$ cat src/rtl/mips_pkg.sv
// Shared encodings for the multicycle MIPS control: opcodes, functs, ALU ops, mux selects, states.
// Also defines the registered control-output bundle.
package mips_pkg;

   localparam logic [5:0] OP_RTYPE = 6'h00;
   localparam logic [5:0] OP_J     = 6'h02;
   localparam logic [5:0] OP_BEQ   = 6'h04;
   localparam logic [5:0] OP_ADDI  = 6'h08;
   localparam logic [5:0] OP_SLTI  = 6'h0A;
   localparam logic [5:0] OP_ANDI  = 6'h0C;
   localparam logic [5:0] OP_ORI   = 6'h0D;
   localparam logic [5:0] OP_LW    = 6'h23;
   localparam logic [5:0] OP_SW    = 6'h2B;

   localparam logic [5:0] FN_ADD = 6'h20;
   localparam logic [5:0] FN_SUB = 6'h22;
   localparam logic [5:0] FN_AND = 6'h24;
   localparam logic [5:0] FN_OR  = 6'h25;
   localparam logic [5:0] FN_SLT = 6'h2A;

   localparam logic [2:0] ALU_ADD = 3'b000;
   localparam logic [2:0] ALU_SUB = 3'b001;
   localparam logic [2:0] ALU_AND = 3'b010;
   localparam logic [2:0] ALU_OR  = 3'b011;
   localparam logic [2:0] ALU_SLT = 3'b100;

   localparam logic [1:0] SRCB_B       = 2'b00;
   localparam logic [1:0] SRCB_FOUR    = 2'b01;
   localparam logic [1:0] SRCB_IMM     = 2'b10;
   localparam logic [1:0] SRCB_IMM_SH2 = 2'b11;

   localparam logic [1:0] PCSRC_ALU    = 2'b00;
   localparam logic [1:0] PCSRC_ALUOUT = 2'b01;
   localparam logic [1:0] PCSRC_JUMP   = 2'b10;

   typedef enum logic [3:0] {
      StFetch  = 4'd0,
      StDecode = 4'd1,
      StMemAdr = 4'd2,
      StMemRd  = 4'd3,
      StMemWb  = 4'd4,
      StMemWr  = 4'd5,
      StRexec  = 4'd6,
      StRwb    = 4'd7,
      StBeq    = 4'd8,
      StIexec  = 4'd9,
      StIwb    = 4'd10,
      StJump   = 4'd11
   } state_t;

   typedef struct packed {
      logic       pc_write;
      logic       i_or_d;
      logic       mem_read;
      logic       mem_write;
      logic       ir_write;
      logic       mem_to_reg;
      logic       reg_dst;
      logic       reg_write;
      logic       alu_src_a;
      logic [1:0] alu_src_b;
      logic [1:0] pc_src;
      logic [2:0] alu_op;
      logic       ext_zero;
   } ctl_t;

endpackage

$ cat src/rtl/mips_alu_dec.sv
// R-type funct decoder: maps funct to the ALU operation and flags unsupported functs.
// Purely combinational; the control FSM uses it directly while in REXEC.
module mips_alu_dec
   import mips_pkg::*;
(
   input  logic [5:0] funct,
   output logic [2:0] alu_op,
   output logic       valid
);

   always_comb begin
      alu_op = ALU_ADD;
      valid  = 1'b1;
      case (funct)
         FN_ADD:  alu_op = ALU_ADD;
         FN_SUB:  alu_op = ALU_SUB;
         FN_AND:  alu_op = ALU_AND;
         FN_OR:   alu_op = ALU_OR;
         FN_SLT:  alu_op = ALU_SLT;
         default: valid  = 1'b0;
      endcase
   end

endmodule

$ cat src/rtl/mips_mc_control.sv
// Multicycle MIPS main control FSM with registered Moore outputs.
// Optional MC_CTRL_IMM_LOGIC_EN adds andi/ori/slti to the immediate-execute path.
module mips_mc_control
   import mips_pkg::*;
#(
   parameter int unsigned STATE_W = 4
) (
   input  logic               clk,
   input  logic               rst,
   input  logic [5:0]         opcode,
   input  logic [5:0]         funct,
   input  logic               zero,
   output logic               pc_write,
   output logic               i_or_d,
   output logic               mem_read,
   output logic               mem_write,
   output logic               ir_write,
   output logic               mem_to_reg,
   output logic               reg_dst,
   output logic               reg_write,
   output logic               alu_src_a,
   output logic [1:0]         alu_src_b,
   output logic [1:0]         pc_src,
   output logic [2:0]         alu_op,
   output logic               ext_zero,
   output logic               illegal,
   output logic [STATE_W-1:0] state_o
);

   state_t     state_q, state_d;
   ctl_t       ctl_q;
   logic [2:0] dec_op;
   logic       dec_valid;

   mips_alu_dec u_alu_dec (
      .funct  (funct),
      .alu_op (dec_op),
      .valid  (dec_valid)
   );

   // Outputs for the state being entered; registered so they are a pure function of state_q.
   function automatic ctl_t state_ctl(state_t s, logic [5:0] op);
      ctl_t c;
      c = '0;
      case (s)
         StFetch: begin
            c.mem_read  = 1'b1;
            c.ir_write  = 1'b1;
            c.alu_src_b = SRCB_FOUR;
            c.pc_write  = 1'b1;
         end
         StDecode: c.alu_src_b = SRCB_IMM_SH2;
         StMemAdr: begin
            c.alu_src_a = 1'b1;
            c.alu_src_b = SRCB_IMM;
         end
         StMemRd: begin
            c.mem_read = 1'b1;
            c.i_or_d   = 1'b1;
         end
         StMemWb: begin
            c.reg_write  = 1'b1;
            c.mem_to_reg = 1'b1;
         end
         StMemWr: begin
            c.mem_write = 1'b1;
            c.i_or_d    = 1'b1;
         end
         StRexec: c.alu_src_a = 1'b1;
         StRwb: begin
            c.reg_write = 1'b1;
            c.reg_dst   = 1'b1;
         end
         StBeq: begin
            c.alu_src_a = 1'b1;
            c.alu_op    = ALU_SUB;
            c.pc_src    = PCSRC_ALUOUT;
         end
         StIexec: begin
            c.alu_src_a = 1'b1;
            c.alu_src_b = SRCB_IMM;
`ifdef MC_CTRL_IMM_LOGIC_EN
            case (op)
               OP_ANDI: c.alu_op = ALU_AND;
               OP_ORI:  c.alu_op = ALU_OR;
               OP_SLTI: c.alu_op = ALU_SLT;
               default: c.alu_op = ALU_ADD;
            endcase
            c.ext_zero = (op == OP_ANDI) || (op == OP_ORI);
`else
            c.alu_op = (op == OP_ADDI) ? ALU_ADD : ALU_ADD;
`endif
         end
         StIwb: c.reg_write = 1'b1;
         StJump: begin
            c.pc_src   = PCSRC_JUMP;
            c.pc_write = 1'b1;
         end
         default: c = '0;
      endcase
      return c;
   endfunction

   always_comb begin
      state_d = StFetch;
      case (state_q)
         StFetch:  state_d = StDecode;
         StDecode: begin
            case (opcode)
               OP_LW, OP_SW: state_d = StMemAdr;
               OP_RTYPE:     state_d = StRexec;
               OP_BEQ:       state_d = StBeq;
               OP_ADDI:      state_d = StIexec;
               OP_J:         state_d = StJump;
`ifdef MC_CTRL_IMM_LOGIC_EN
               OP_ANDI, OP_ORI, OP_SLTI: state_d = StIexec;
`endif
               default:      state_d = StFetch;
            endcase
         end
         StMemAdr: state_d = (opcode == OP_SW) ? StMemWr : StMemRd;
         StMemRd:  state_d = StMemWb;
         StRexec:  state_d = dec_valid ? StRwb : StFetch;
         StIexec:  state_d = StIwb;
         default:  state_d = StFetch;
      endcase
   end

   always_ff @(posedge clk) begin
      if (rst) begin
         state_q <= StFetch;
         ctl_q   <= state_ctl(StFetch, opcode);
      end else begin
         state_q <= state_d;
         ctl_q   <= state_ctl(state_d, opcode);
      end
   end

   // DECODE falling back to FETCH means the opcode was not recognised.
   assign illegal = ((state_q == StDecode) && (state_d == StFetch)) ||
                    ((state_q == StRexec) && !dec_valid);

   assign pc_write   = ctl_q.pc_write | ((state_q == StBeq) & zero);
   assign alu_op     = (state_q == StRexec) ? dec_op : ctl_q.alu_op;
   assign i_or_d     = ctl_q.i_or_d;
   assign mem_read   = ctl_q.mem_read;
   assign mem_write  = ctl_q.mem_write;
   assign ir_write   = ctl_q.ir_write;
   assign mem_to_reg = ctl_q.mem_to_reg;
   assign reg_dst    = ctl_q.reg_dst;
   assign reg_write  = ctl_q.reg_write;
   assign alu_src_a  = ctl_q.alu_src_a;
   assign alu_src_b  = ctl_q.alu_src_b;
   assign pc_src     = ctl_q.pc_src;
   assign ext_zero   = ctl_q.ext_zero;
   assign state_o    = STATE_W'(state_q);

endmodule

$ cat config.mk
export PLATFORM = ihp-sg13g2
export DESIGN_NAME = mips_mc_control
export DESIGN_NICKNAME = d
export VERILOG_FILES = /design/src/rtl/mips_pkg.sv /design/src/rtl/mips_alu_dec.sv /design/src/rtl/mips_mc_control.sv
export SDC_FILE = /design/constraint.sdc
export NUM_CORES = 1
export LEC_CHECK = 0
export ABC_AREA = 1
export CAP_MARGIN = 20
export CORE_AREA = 35 35 98 101
export DETAILED_ROUTE_END_ITERATION = 8
export DIE_AREA = 0 0 133 136
export DONT_BUFFER_PORTS = 1
export GPL_TIMING_DRIVEN = 0
export PLACE_DENSITY_LB_ADDON = 0.2
export RECOVER_POWER = 25
export SETUP_SLACK_MARGIN = 0.5
export SLEW_MARGIN = 20
export SYNTH_ARGS = -nofsm -noshare
export SYNTH_HDL_FRONTEND = slang
export SYNTH_SLANG_ARGS = --single-unit
$ cat constraint.sdc
create_clock -name clk -period 1.97 [get_ports clk]
set_input_delay 0 -clock clk [delete_from_list [all_inputs] [get_ports clk]]
set_output_delay 0 -clock clk [all_outputs]
set_load 0.005 [all_outputs]
==> results of run 1 <==
==> cell usage after synthesis, drive strengths merged <==
cell    number
and2         3
tiehi        1
inv         22
nand3       11
nor2        24
and3         1
nand2b       3
nor2b        6
tielo        1
a21oi        7
nor3         6
o21ai        3
nand2       27
buf          6
dfrbpq      18
nand4        2
==> through the flow <==
| step | total power, mW | util, % |
|---|---|---|
| after floorplan | 0.550 | - |
| after global placement | 0.559 | 53.2 |
| after detailed placement | 0.562 | 53.4 |
| after CTS | 0.697 | 56.6 |
| after global routing | 0.719 | 56.6 |
| final | 0.691 | 56.6 |
==> worst max-delay path, cell delays in order (launching register included) <==
cell	delay, ns
dfrbpq_1	0.28
inv_4	0.05
nand2_2	0.04
nor2_2	0.05
nand3_1	0.11
nand3_1	0.12
nor2_2	0.16
inv_2	0.05
nor2b_2	0.09
nand3_1	0.09
nand2b_1	0.08
==> power groups by stage <==
| stage | Clock, mW | Combinational, mW | Sequential (mW) |
|---|---|---|---|
| global placement | 0 | 0.0461 | 0.513 |
| finish | 0.133 | 0.0530 | 0.505 |
| floorplan | 0 | 0.0390 | 0.511 |
| detailed placement | 0 | 0.0483 | 0.514 |
| global route | 0.153 | 0.0609 | 0.505 |
| CTS | 0.139 | 0.0531 | 0.505 |
==> cells by family (layout without fill, tap and decap cells) <==
logic type,count (synthesis),in the layout,synth area share (%)
other,2,19,0.764
and+or+nand+nor,83,83,38.0
AOI/OAI and AO/OA,10,10,5.06
DFF,18,18,46.4
buffers and inverters,28,40,9.74
==> cells in the final DEF, fill, tap and decap left out, drive strengths merged <==
master,Yosys,layout
a21oi,7,7
and2,3,3
and3,1,1
buf,6,12
dfrbpq,18,18
dlygate4sd3,0,4
inv,22,24
nand2,27,27
nand2b,3,3
nand3,11,11
nand4,2,2
nor2,24,24
nor2b,6,6
nor3,6,6
o21ai,3,3
tiehi,1,18
tielo,1,1
==> repair_timing <==
item | 4_1_cts | 5_1_grt
hold endpoints to repair | 6 | 0
resized for setup | 0 | 0
hold buffers | 4 | 0
==> worst max path at each step <==
stage | from | end | slack (ns) | depth (start not counted)
3_5_place_dp | state_o[0] | alu_src_b[1] | 0.73 | 11
3_3_place_gp | state_o[0] | ctl_q[16] | 0.77 | 10
4_1_cts | state_o[0] | illegal | 0.63 | 10
2_1_floorplan | state_o[0] | ctl_q[16] | 0.95 | 10
6_report | state_o[0] | illegal | 0.65 | 10
5_1_grt | state_o[0] | illegal | 0.51 | 10
==> routing by layer <==
layer	vias to the layer above	GRT usage, %	wire, µm
Metal2	379	8.44	2330
Metal5	-	0	0
Metal4	0	0	122
Metal3	30	5.02	1680
Metal1	482	-	-
==> final cells by class <==
class,count,area (µm²)
fillers,219,1650
flip-flops and latches,18,882
multi-input cells,93,818
inverters,22,142
tie cells,19,138
repair buffers,5,72.6
clock buffers,5,45.4
plain buffers,6,43.5
clock inverters,2,10.9
==> metrics.md, run 1 <==
| Metric | Value |
|---|---|
| R2R Setup Slk | 0.71 ns |
| Antenna violations before repair | 0 |
| Slew Limit Fails | 0 |
| Top cell type's share of synthesized area | 46.4% |
| Non-Filler Instances | 170 |
| Hold slack | 0.0647 ns |
| Mean Syn Cell Area | 13.5 µm² |
| Num CTS Buffers | 5 |
| Post-Synthesis Cells | 141 |
| Worst Path Class, Setup | register to output pin |
| First-pass GRT wire length | 6.20 mm |
| Fmax | 0.759 GHz |
| Design area | 2150 µm² |
| Clock share of power | 19.2% |
| Max-fanout violation count | 0 |
| Placed Area | 2030 µm² |
| Post-route setup slack | 0.652 ns |
| Mapped cell area | 1900 µm² |
| H-tree depth | 2 |
| Final WL | 4.13 mm |
| Sink Count | 18 |
| Combinational Power Share | 7.7% |
| Leakage | 112 nW |
| Synth unique cells | 23 |
| Skew-Pair Late Insertion Delay | 0.19 ns |
| Seq/Total Area, Yosys | 46.4% |
| Max reg flops | 4 |
| Pre-CTS setup slack | 0.729 ns |
| Area grow syn2layout | 13.3% |
| Vias/cell | 5.24 |
| Synth Register Bits | 18 |
| Critical path required time | 1.97 ns |
| Cell taking the most area after synthesis | dfrbpq_1 |
| Boundary pin count | 37 |
| Switching share of power | 16.9% |
| Die area | 18100 µm² |
| Clock buffer depth | 2 |
| Hold wc startpoint | opcode[4] |
| Int Pwr | 0.574 mW |
| Gr usage total | 3.27% |
| Switch Pwr | 0.117 mW |
| Core area | 3800 µm² |
| Yosys warning total | 1 |
| Starting DRT DRC Count | 30 |
| # Taps | 0 |
| Sequential share of power | 73.1% |
| # diodes | 0 |
| Final worst path period need | 1.32 ns |
| Vias in the first global route | 898 |
| Setup bufs post-CTS | 0 |
| RD Place Congestion | 0.498 |
| Die Width | 133 µm |
| Vias | 891 |
| GRT overflow | 0 |
| Type of the most critical hold path | input pin to register |
| Nets | 185 |
| Worst r2r src | state_o[0] |
| Max-Cap Viols | 0 |
| Share of layout cells above drive strength 1 | 16.5% |
| PwrDens | 321 nW/µm² |
| Worst Skew | 0.00888 ns |
| Placed insts | 159 |
| Critical path peak fanout | 7 |
| Worst Reg-to-Reg Cells | 11 |
| Port bufs | 0 |
| First drt pass iteration count | 4 |
| CP arrival | 1.32 ns |
| Synth top area cells | dfrbpq_1 (46%), nand2_1 (8.0%), nor2_1 (6.9%) |
| Initial Util | 50.0% |
| Critical path launch point type | register |
| Die Height | 136 µm |
| CTS tree | done |
| # rows | 16 |
| Largest net degree at the start of global routing | 9 |
| Detail Route Antenna Nets | 0 |
| Reg clk slew, reported paths | 0.06 ns |
| Hold Path Cell Cnt | 4 |
| Max VDD drop | 1800 µV |
| Drc violations | 0 |
| Worst slew pin tran | 0.255 ns |
| Setup_tns | 0 ns |
| Crit. End Element | output pin |
| Unrepaired setup endpoints after global routing | false |
| Routed len/inst | 24.3 µm |
| Worst r2r dst | alu_src_b[1] |
| Final Hold Vio Count | 0 |
| Outcome | finished, final reports clean |
| Fin crit share | 66.9% |
| Clk root buf | buf_2 |
| Hold Path End | mem_read |
| Setup violations, final | 0 |
| Slew HR | 89.8% |
Note: power is estimated with default switching activity, not from simulation.
==> run 2: changes to the inputs <==
clock period = 1.3 ns   (was 1.97 ns; I/O delays follow)
==> metrics.md, run 2 (same netlist as run 1, synthesis figures left out) <==
| Metric | Value |
|---|---|
| Outcome | finished, final reports clean (unchanged) |
| Switching share of power | 17.2% (was 16.9%) |
| Int Pwr | 0.886 mW (was 0.574 mW) |
| Max incr delay on CP | 0.24 ns (was 0.28 ns) |
| Gr usage total | 3.56% (was 3.27%) |
| Type of the most critical hold path | input pin to register (unchanged) |
| Reg clk slew, reported paths | 0.06 ns (about the same) |
| Commonest non-fill, non-tap cell in the layout | buf_1 (was nand2_1) |
| Wire length on Metal2 | 2.69 mm (was 2.33 mm) |
| Max VDD drop | 7570 µV (was 1800 µV) |
| CP arrival | 1.26 ns (was 1.32 ns) |
| Critical path launch point type | register (unchanged) |
| Boundary pin count | 37 (unchanged) |
| Crit. End Element | register (was output pin) |
| Initial Util | 50.0% (unchanged) |
| Metal4 Routed Length | 218 µm (was 122 µm) |
| Combinational Power Share | 8.7% (was 7.7%) |
| Crit-path slowest cell | dfrbpq_2 (was dfrbpq_1) |
| # diodes | 0 (unchanged) |
| Setup violations, final | 0 (unchanged) |
| Setup_tns | 0 ns (unchanged) |
| GRT overflow | 0 (unchanged) |
| First-pass GRT wire length | 6.69 mm (was 6.20 mm) |
| Worst slew pin tran | 0.222 ns (was 0.255 ns) |
| Skew-Pair Late Insertion Delay | 0.19 ns (about the same) |
| Leakage | 98.2 nW (was 112 nW) |
| Max-Cap Viols | 0 (unchanged) |
| Fmax | 0.844 GHz |
| CP Cell Sequence | inv_4, nand2_2, nor2_2, nand3_1, buf_1, buf_1, buf_1, buf_1, buf_1, buf_2, a21oi_2 (was inv_4, nand2_2, nor2_2, nand3_1, nand3_1, nor2_2, inv_2, nor2b_2, nand3_1, nand2b_1) |
| Design area | 2410 µm² (was 2150 µm²) |
| Die area | 18100 µm² (unchanged) |
| Fin crit share | 91.1% |
| Unrepaired setup endpoints after global routing | true (was false) |
| Vias in the first global route | 950 (was 898) |
| CTS tree | done (unchanged) |
| # rows | 16 (unchanged) |
| Util after Layout | 63.4% (was 56.6%) |
| Metal3 Routed Length | 1.75 mm (was 1.68 mm) |
| Detail Placement HPWL | 3.51 mm |
| Clock buffer depth | 2 (unchanged) |
| Area grow syn2layout | 26.9% (was 13.3%) |
| H-tree depth | 2 (unchanged) |
| R2R Setup Slk | 0.12 ns (was 0.71 ns) |
| Port bufs | 0 (unchanged) |
| Placed Area | 2040 µm² (was 2030 µm²) |
| # Taps | 0 (unchanged) |
| Core area | 3800 µm² (unchanged) |
| Slew Limit Fails | 0 (unchanged) |
| Max-fanout violation count | 0 (unchanged) |
| Vias | 964 (was 891) |
| Slew HR | 91.1% (was 89.8%) |
| Die Height | 136 µm (unchanged) |
| Final worst path period need | 1.18 ns |
| Final WL | 4.66 mm (was 4.13 mm) |
| Switch Pwr | 0.184 mW (was 0.117 mW) |
| Drc violations | 0 (unchanged) |
| Crit-path most repeated cell | buf_1 (was nand3_1) |
| Delay-heaviest family, CP | buffers and inverters (was simple AND/OR/NAND/NOR gates) |
| Routed len/inst | 24.0 µm (was 24.3 µm) |
| Clk root buf | buf_2 (unchanged) |
| Critical path required time | 1.37 ns (was 1.97 ns) |
| Share of layout cells above drive strength 1 | 28.9% (was 16.5%) |
| RD Place Congestion | 0.492 (was 0.498) |
| Detail Route Antenna Nets | 0 (unchanged) |
| PwrDens | 444 nW/µm² (was 321 nW/µm²) |
| Critical path peak fanout | 6 (was 7) |
| Vias/cell | 4.97 (was 5.24) |
| Clock share of power | 19.7% (was 19.2%) |
| WP buf/inv | 7 (was 2) |
| Nets | 208 (was 185) |
| Final Hold Vio Count | 0 (unchanged) |
| Worst Skew | 0.00733 ns (was 0.00888 ns) |
| Most frequent cells in the layout | buf_1 (26), tiehi (18), nand2_1 (15) (was nand2_1 (21), nor2_1 (18), dfrbpq_1 (18), tiehi (18), inv_1 (16)) |
| First drt pass iteration count | 4 (unchanged) |
| Largest net degree at the start of global routing | 9 (unchanged) |
| Starting DRT DRC Count | 63 (was 30) |
| Max reg flops | 4 (unchanged) |
| Antenna violations before repair | 0 (unchanged) |
| Sequential share of power | 71.7% (was 73.1%) |
| # fillers | 203 (was 219) |
| Die Width | 133 µm (unchanged) |
| Worst Path Class, Setup | register to register (was register to output pin) |
| Num CTS Buffers | 5 (unchanged) |
| Sink Count | 18 (unchanged) |
run 2: changes by cell type in the layout (fill, tap and decap cells not counted), moves of 2 or more:
cell	delta
dfrbpq_2	+4
a21oi_1	-2
a21oi_2	+2
dfrbpq_1	-4
dlygate4sd3_1	-2
nor2_1	-5
nand2_2	+6
buf_1	+19
nand2_1	-6
nor2_2	+5
buf_2	+6
inv_1	-2
run 2: per-stage QoR:
stage	worst slack [ns]	hold slack, ns	instances	power (mW)
global placement	0.134	0.0674	158	0.849
finish	0.115	0.0365	194	1.07
detailed placement	0.115	0.0686	159	0.852
CTS	0.154	0.0288	192	1.07
floorplan	0.305	0.0626	158	0.835
global route	0.00899	0.0327	194	1.12
run 2: timing repair:
action | 4_1_cts | 5_1_grt
hold buffers | 2 | 0
pin swaps | 8 | 9
endpoints found under the hold margin | 7 | 0
gates resized for setup | 9 | 14
setup buffers | 23 | 2
setup endpoints to repair | 20 | 23
run 2: final timing paths:
kind                                    to  cells after the start       start
worst max-delay path             reg_write                     11  state_o[0]
worst min-delay path              mem_read                      3   opcode[3]
worst max register to register   reg_write                     11  state_o[0]
worst min register to register  mem_to_reg                      4  state_o[1]
run 2: metal layers:
layer	share of wire, %	vias to the layer above	track usage, %
Metal2	58	405	9.63
Metal4	4.7	0	0.304
Metal3	38	28	4.91
Metal5	0	-	0
Metal1	-	531	-
run 2: layout make-up:
type                    count  area (µm²)  share of cell area, %
clock inverters             2        10.9                  0.451
clock buffers               6        52.6                   2.18
tie cells                  19         138                   5.72
plain buffers               6        43.5                   1.81
flip-flops and latches     18         889                   36.9
multi-input cells          93         880                   36.5
repair buffers             28         249                   10.3
inverters                  22         149                   6.17
run 2: power groups by stage:
stage / Combinational (mW) / Sequential (mW) / Clock, mW
after detailed placement: 0.0725 / 0.780 / 0
after global placement: 0.0699 / 0.779 / 0
final: 0.0930 / 0.767 / 0.210
after CTS: 0.0863 / 0.767 / 0.221
after floorplan: 0.0592 / 0.776 / 0
after global routing: 0.104 / 0.767 / 0.245
run 2: worst min-delay path: stages:
cell,delay (ns)
nand3_1,0.06
nand2_2,0.06
nand2_1,0.04
==> run 3: changes to the inputs <==
REMOVE_ABC_BUFFERS = 1   (was unset)
==> metrics.md, run 3 (same netlist as run 1, synthesis figures left out) <==
| Metric | Value |
|---|---|
| Reg clk slew, reported paths | 0.06 ns (about the same) |
| Max VDD drop | 1940 µV (was 7570 µV) |
| Max incr delay on CP | 0.25 ns (was 0.24 ns) |
| Die Width | 133 µm (unchanged) |
| Clk root buf | buf_2 (unchanged) |
| Skew-Pair Late Insertion Delay | 0.19 ns (about the same) |
| Vias/cell | 4.97 (about the same) |
| Nets | 202 (was 208) |
| Sequential share of power | 73.1% (was 71.7%) |
| Non-Filler Instances | 187 (was 194) |
| Setup violations, final | 0 (unchanged) |
| Most frequent cells in the layout | buf_1 (21), nand2_1 (18), tiehi (18) (was buf_1 (26), tiehi (18), nand2_1 (15)) |
| PwrDens | 452 nW/µm² (was 444 nW/µm²) |
| Vias | 930 (was 964) |
| Slew HR | 92.3% (was 91.1%) |
| Crit-path slowest cell | dfrbpq_2 (unchanged) |
| Outcome | finished, final reports clean (unchanged) |
| H-tree depth | 2 (unchanged) |
| Die area | 18100 µm² (unchanged) |
| GRT overflow | 0 (unchanged) |
| First drt pass iteration count | 4 (unchanged) |
| Antenna violations before repair | 0 (unchanged) |
| CP arrival | 1.26 ns (about the same) |
| Share of layout cells above drive strength 1 | 25.7% (was 28.9%) |
| Largest net degree at the start of global routing | 13 (was 9) |
| Int Pwr | 0.874 mW (was 0.886 mW) |
| Area grow syn2layout | 22.3% (was 26.9%) |
| Placed Area | 1980 µm² (was 2040 µm²) |
| Fin crit share | 92.4% (was 91.1%) |
| Tot Pwr | 1.05 mW (was 1.07 mW) |
| Final Hold Vio Count | 0 (unchanged) |
| Critical path peak fanout | 6 (unchanged) |
| Max-Cap Viols | 0 (unchanged) |
| Initial Util | 50.0% (unchanged) |
| Switching share of power | 16.8% (was 17.2%) |
| Switch Pwr | 0.177 mW (was 0.184 mW) |
| # Taps | 0 (unchanged) |
| Worst Path Class, Setup | register to register (unchanged) |
| CTS tree | done (unchanged) |
| Drc violations | 0 (unchanged) |
| # rows | 16 (unchanged) |
| Crit. End Element | register (unchanged) |
| Boundary pin count | 37 (unchanged) |
| Num CTS Buffers | 5 (unchanged) |
| CP Cell Sequence | inv_4, nand2_2, nor2_2, nand3_1, buf_4, nand3_1, nor2_2, buf_2, nand3_1, nand2_2, nor2b_1, nor2_1 (was inv_4, nand2_2, nor2_2, nand3_1, buf_1, buf_1, buf_1, buf_1, buf_1, buf_2, a21oi_2) |
| Placed insts | 152 (was 159) |
| # diodes | 0 (unchanged) |
| Critical path required time | 1.36 ns (was 1.37 ns) |
| Combinational Power Share | 8.1% (was 8.7%) |
| Starting DRT DRC Count | 57 (was 63) |
| Worst slew pin tran | 0.194 ns (was 0.222 ns) |
| Type of the most critical hold path | input pin to register (unchanged) |
| R2R Setup Slk | 0.1 ns (was 0.12 ns) |
| # fillers | 209 (was 203) |
| Register Area | 889 µm² (unchanged) |
| Core area | 3800 µm² (unchanged) |
| Clock buffer depth | 2 (unchanged) |
| Slew Limit Fails | 0 (unchanged) |
| Fmax | 0.832 GHz (was 0.844 GHz) |
| Unrepaired setup endpoints after global routing | true (unchanged) |
| WP buf/inv | 3 (was 7) |
| Max reg flops | 4 (unchanged) |
| Detail Placement HPWL | 3.43 mm (was 3.51 mm) |
| Delay-heaviest family, CP | simple AND/OR/NAND/NOR gates (was buffers and inverters) |
| RD Place Congestion | 0.514 (was 0.492) |
| Critical path launch point type | register (unchanged) |
| Final worst path period need | 1.20 ns (was 1.18 ns) |
| Routed len/inst | 23.3 µm (was 24.0 µm) |
| Multi-input logic area | 862 µm² (was 880 µm²) |
| Leakage | 101 nW (was 98.2 nW) |
| Port bufs | 0 (unchanged) |
| Crit-path most repeated cell | nand3_1 (was buf_1) |
| Sink Count | 18 (unchanged) |
| Max-fanout violation count | 0 (unchanged) |
| Design area | 2320 µm² (was 2410 µm²) |
| Die Height | 136 µm (unchanged) |
| Vias in the first global route | 903 (was 950) |
| Clock share of power | 18.9% (was 19.7%) |
| Worst Skew | 0.00904 ns (was 0.00733 ns) |
| Commonest non-fill, non-tap cell in the layout | buf_1 (unchanged) |
| Detail Route Antenna Nets | 0 (unchanged) |
| Final WL | 4.36 mm (was 4.66 mm) |
| First-pass GRT wire length | 6.32 mm (was 6.69 mm) |
| Gr usage total | 3.34% (was 3.56%) |
[run 3: final timing paths]
check	start	end	cells after the start
worst max-delay path	state_o[0]	alu_src_b[1]	12
worst min-delay path	opcode[3]	mem_read	3
worst max register to register	state_o[0]	alu_src_b[1]	12
worst min register to register	state_o[1]	mem_to_reg	4
[run 3: power by group through the flow]
stage	clock, mW	combinational, mW	sequential (mW)
after detailed placement	0	0.0643	0.780
after global placement	0	0.0625	0.779
after CTS	0.207	0.0805	0.769
after floorplan	0	0.0540	0.775
after global routing	0.224	0.0958	0.770
final	0.198	0.0846	0.768
[run 3: layout make-up]
cell class / instances / share of cell area (%)
sequential: 18 / 38.3
multi-input combinational: 93 / 37.1
timing repair buffer: 28 / 10.1
inverter: 22 / 6.17
tie: 19 / 5.93
clock buffer: 5 / 1.95
clock inverter: 2 / 0.468
[run 3: repair_timing]
action | in CTS | in global routing
hold buffers | 2 | 0
setup buffers | 20 | 4
setup endpoints to repair | 21 | 22
gates resized for setup | 14 | 4
pin swaps | 8 | 4
hold endpoints to repair | 18 | 0
[run 3: layer usage]
layer   up-vias  GRT usage (%)  wire length, µm
Metal4        0              0              136
Metal1      517              -                -
Metal3       34           5.20             1780
Metal5        -              0                0
Metal2      379           8.57             2450
[run 3: tightest hold or removal path, stage by stage]
cell and delay (ns):
nand3_1 0.06, nand2_2 0.07, nand2_1 0.04
[run 3: metrics by stage]
| step | worst slack [ns] | hold slack (ns) | utilization [%] | setup TNS [ns] |
|---|---|---|---|---|
| global placement | 0.0966 | 0.0638 | 52.1 | 0 |
| finish | 0.0986 | 0.0347 | 61.1 | 0 |
| CTS | 0.115 | 0.0235 | 59.6 | 0 |
| global route | -0.00111 | 0.0324 | 61.1 | -0.00111 |
| detailed placement | 0.0569 | 0.0644 | 52.1 | 0 |
| floorplan | 0.282 | 0.0527 | - | 0 |
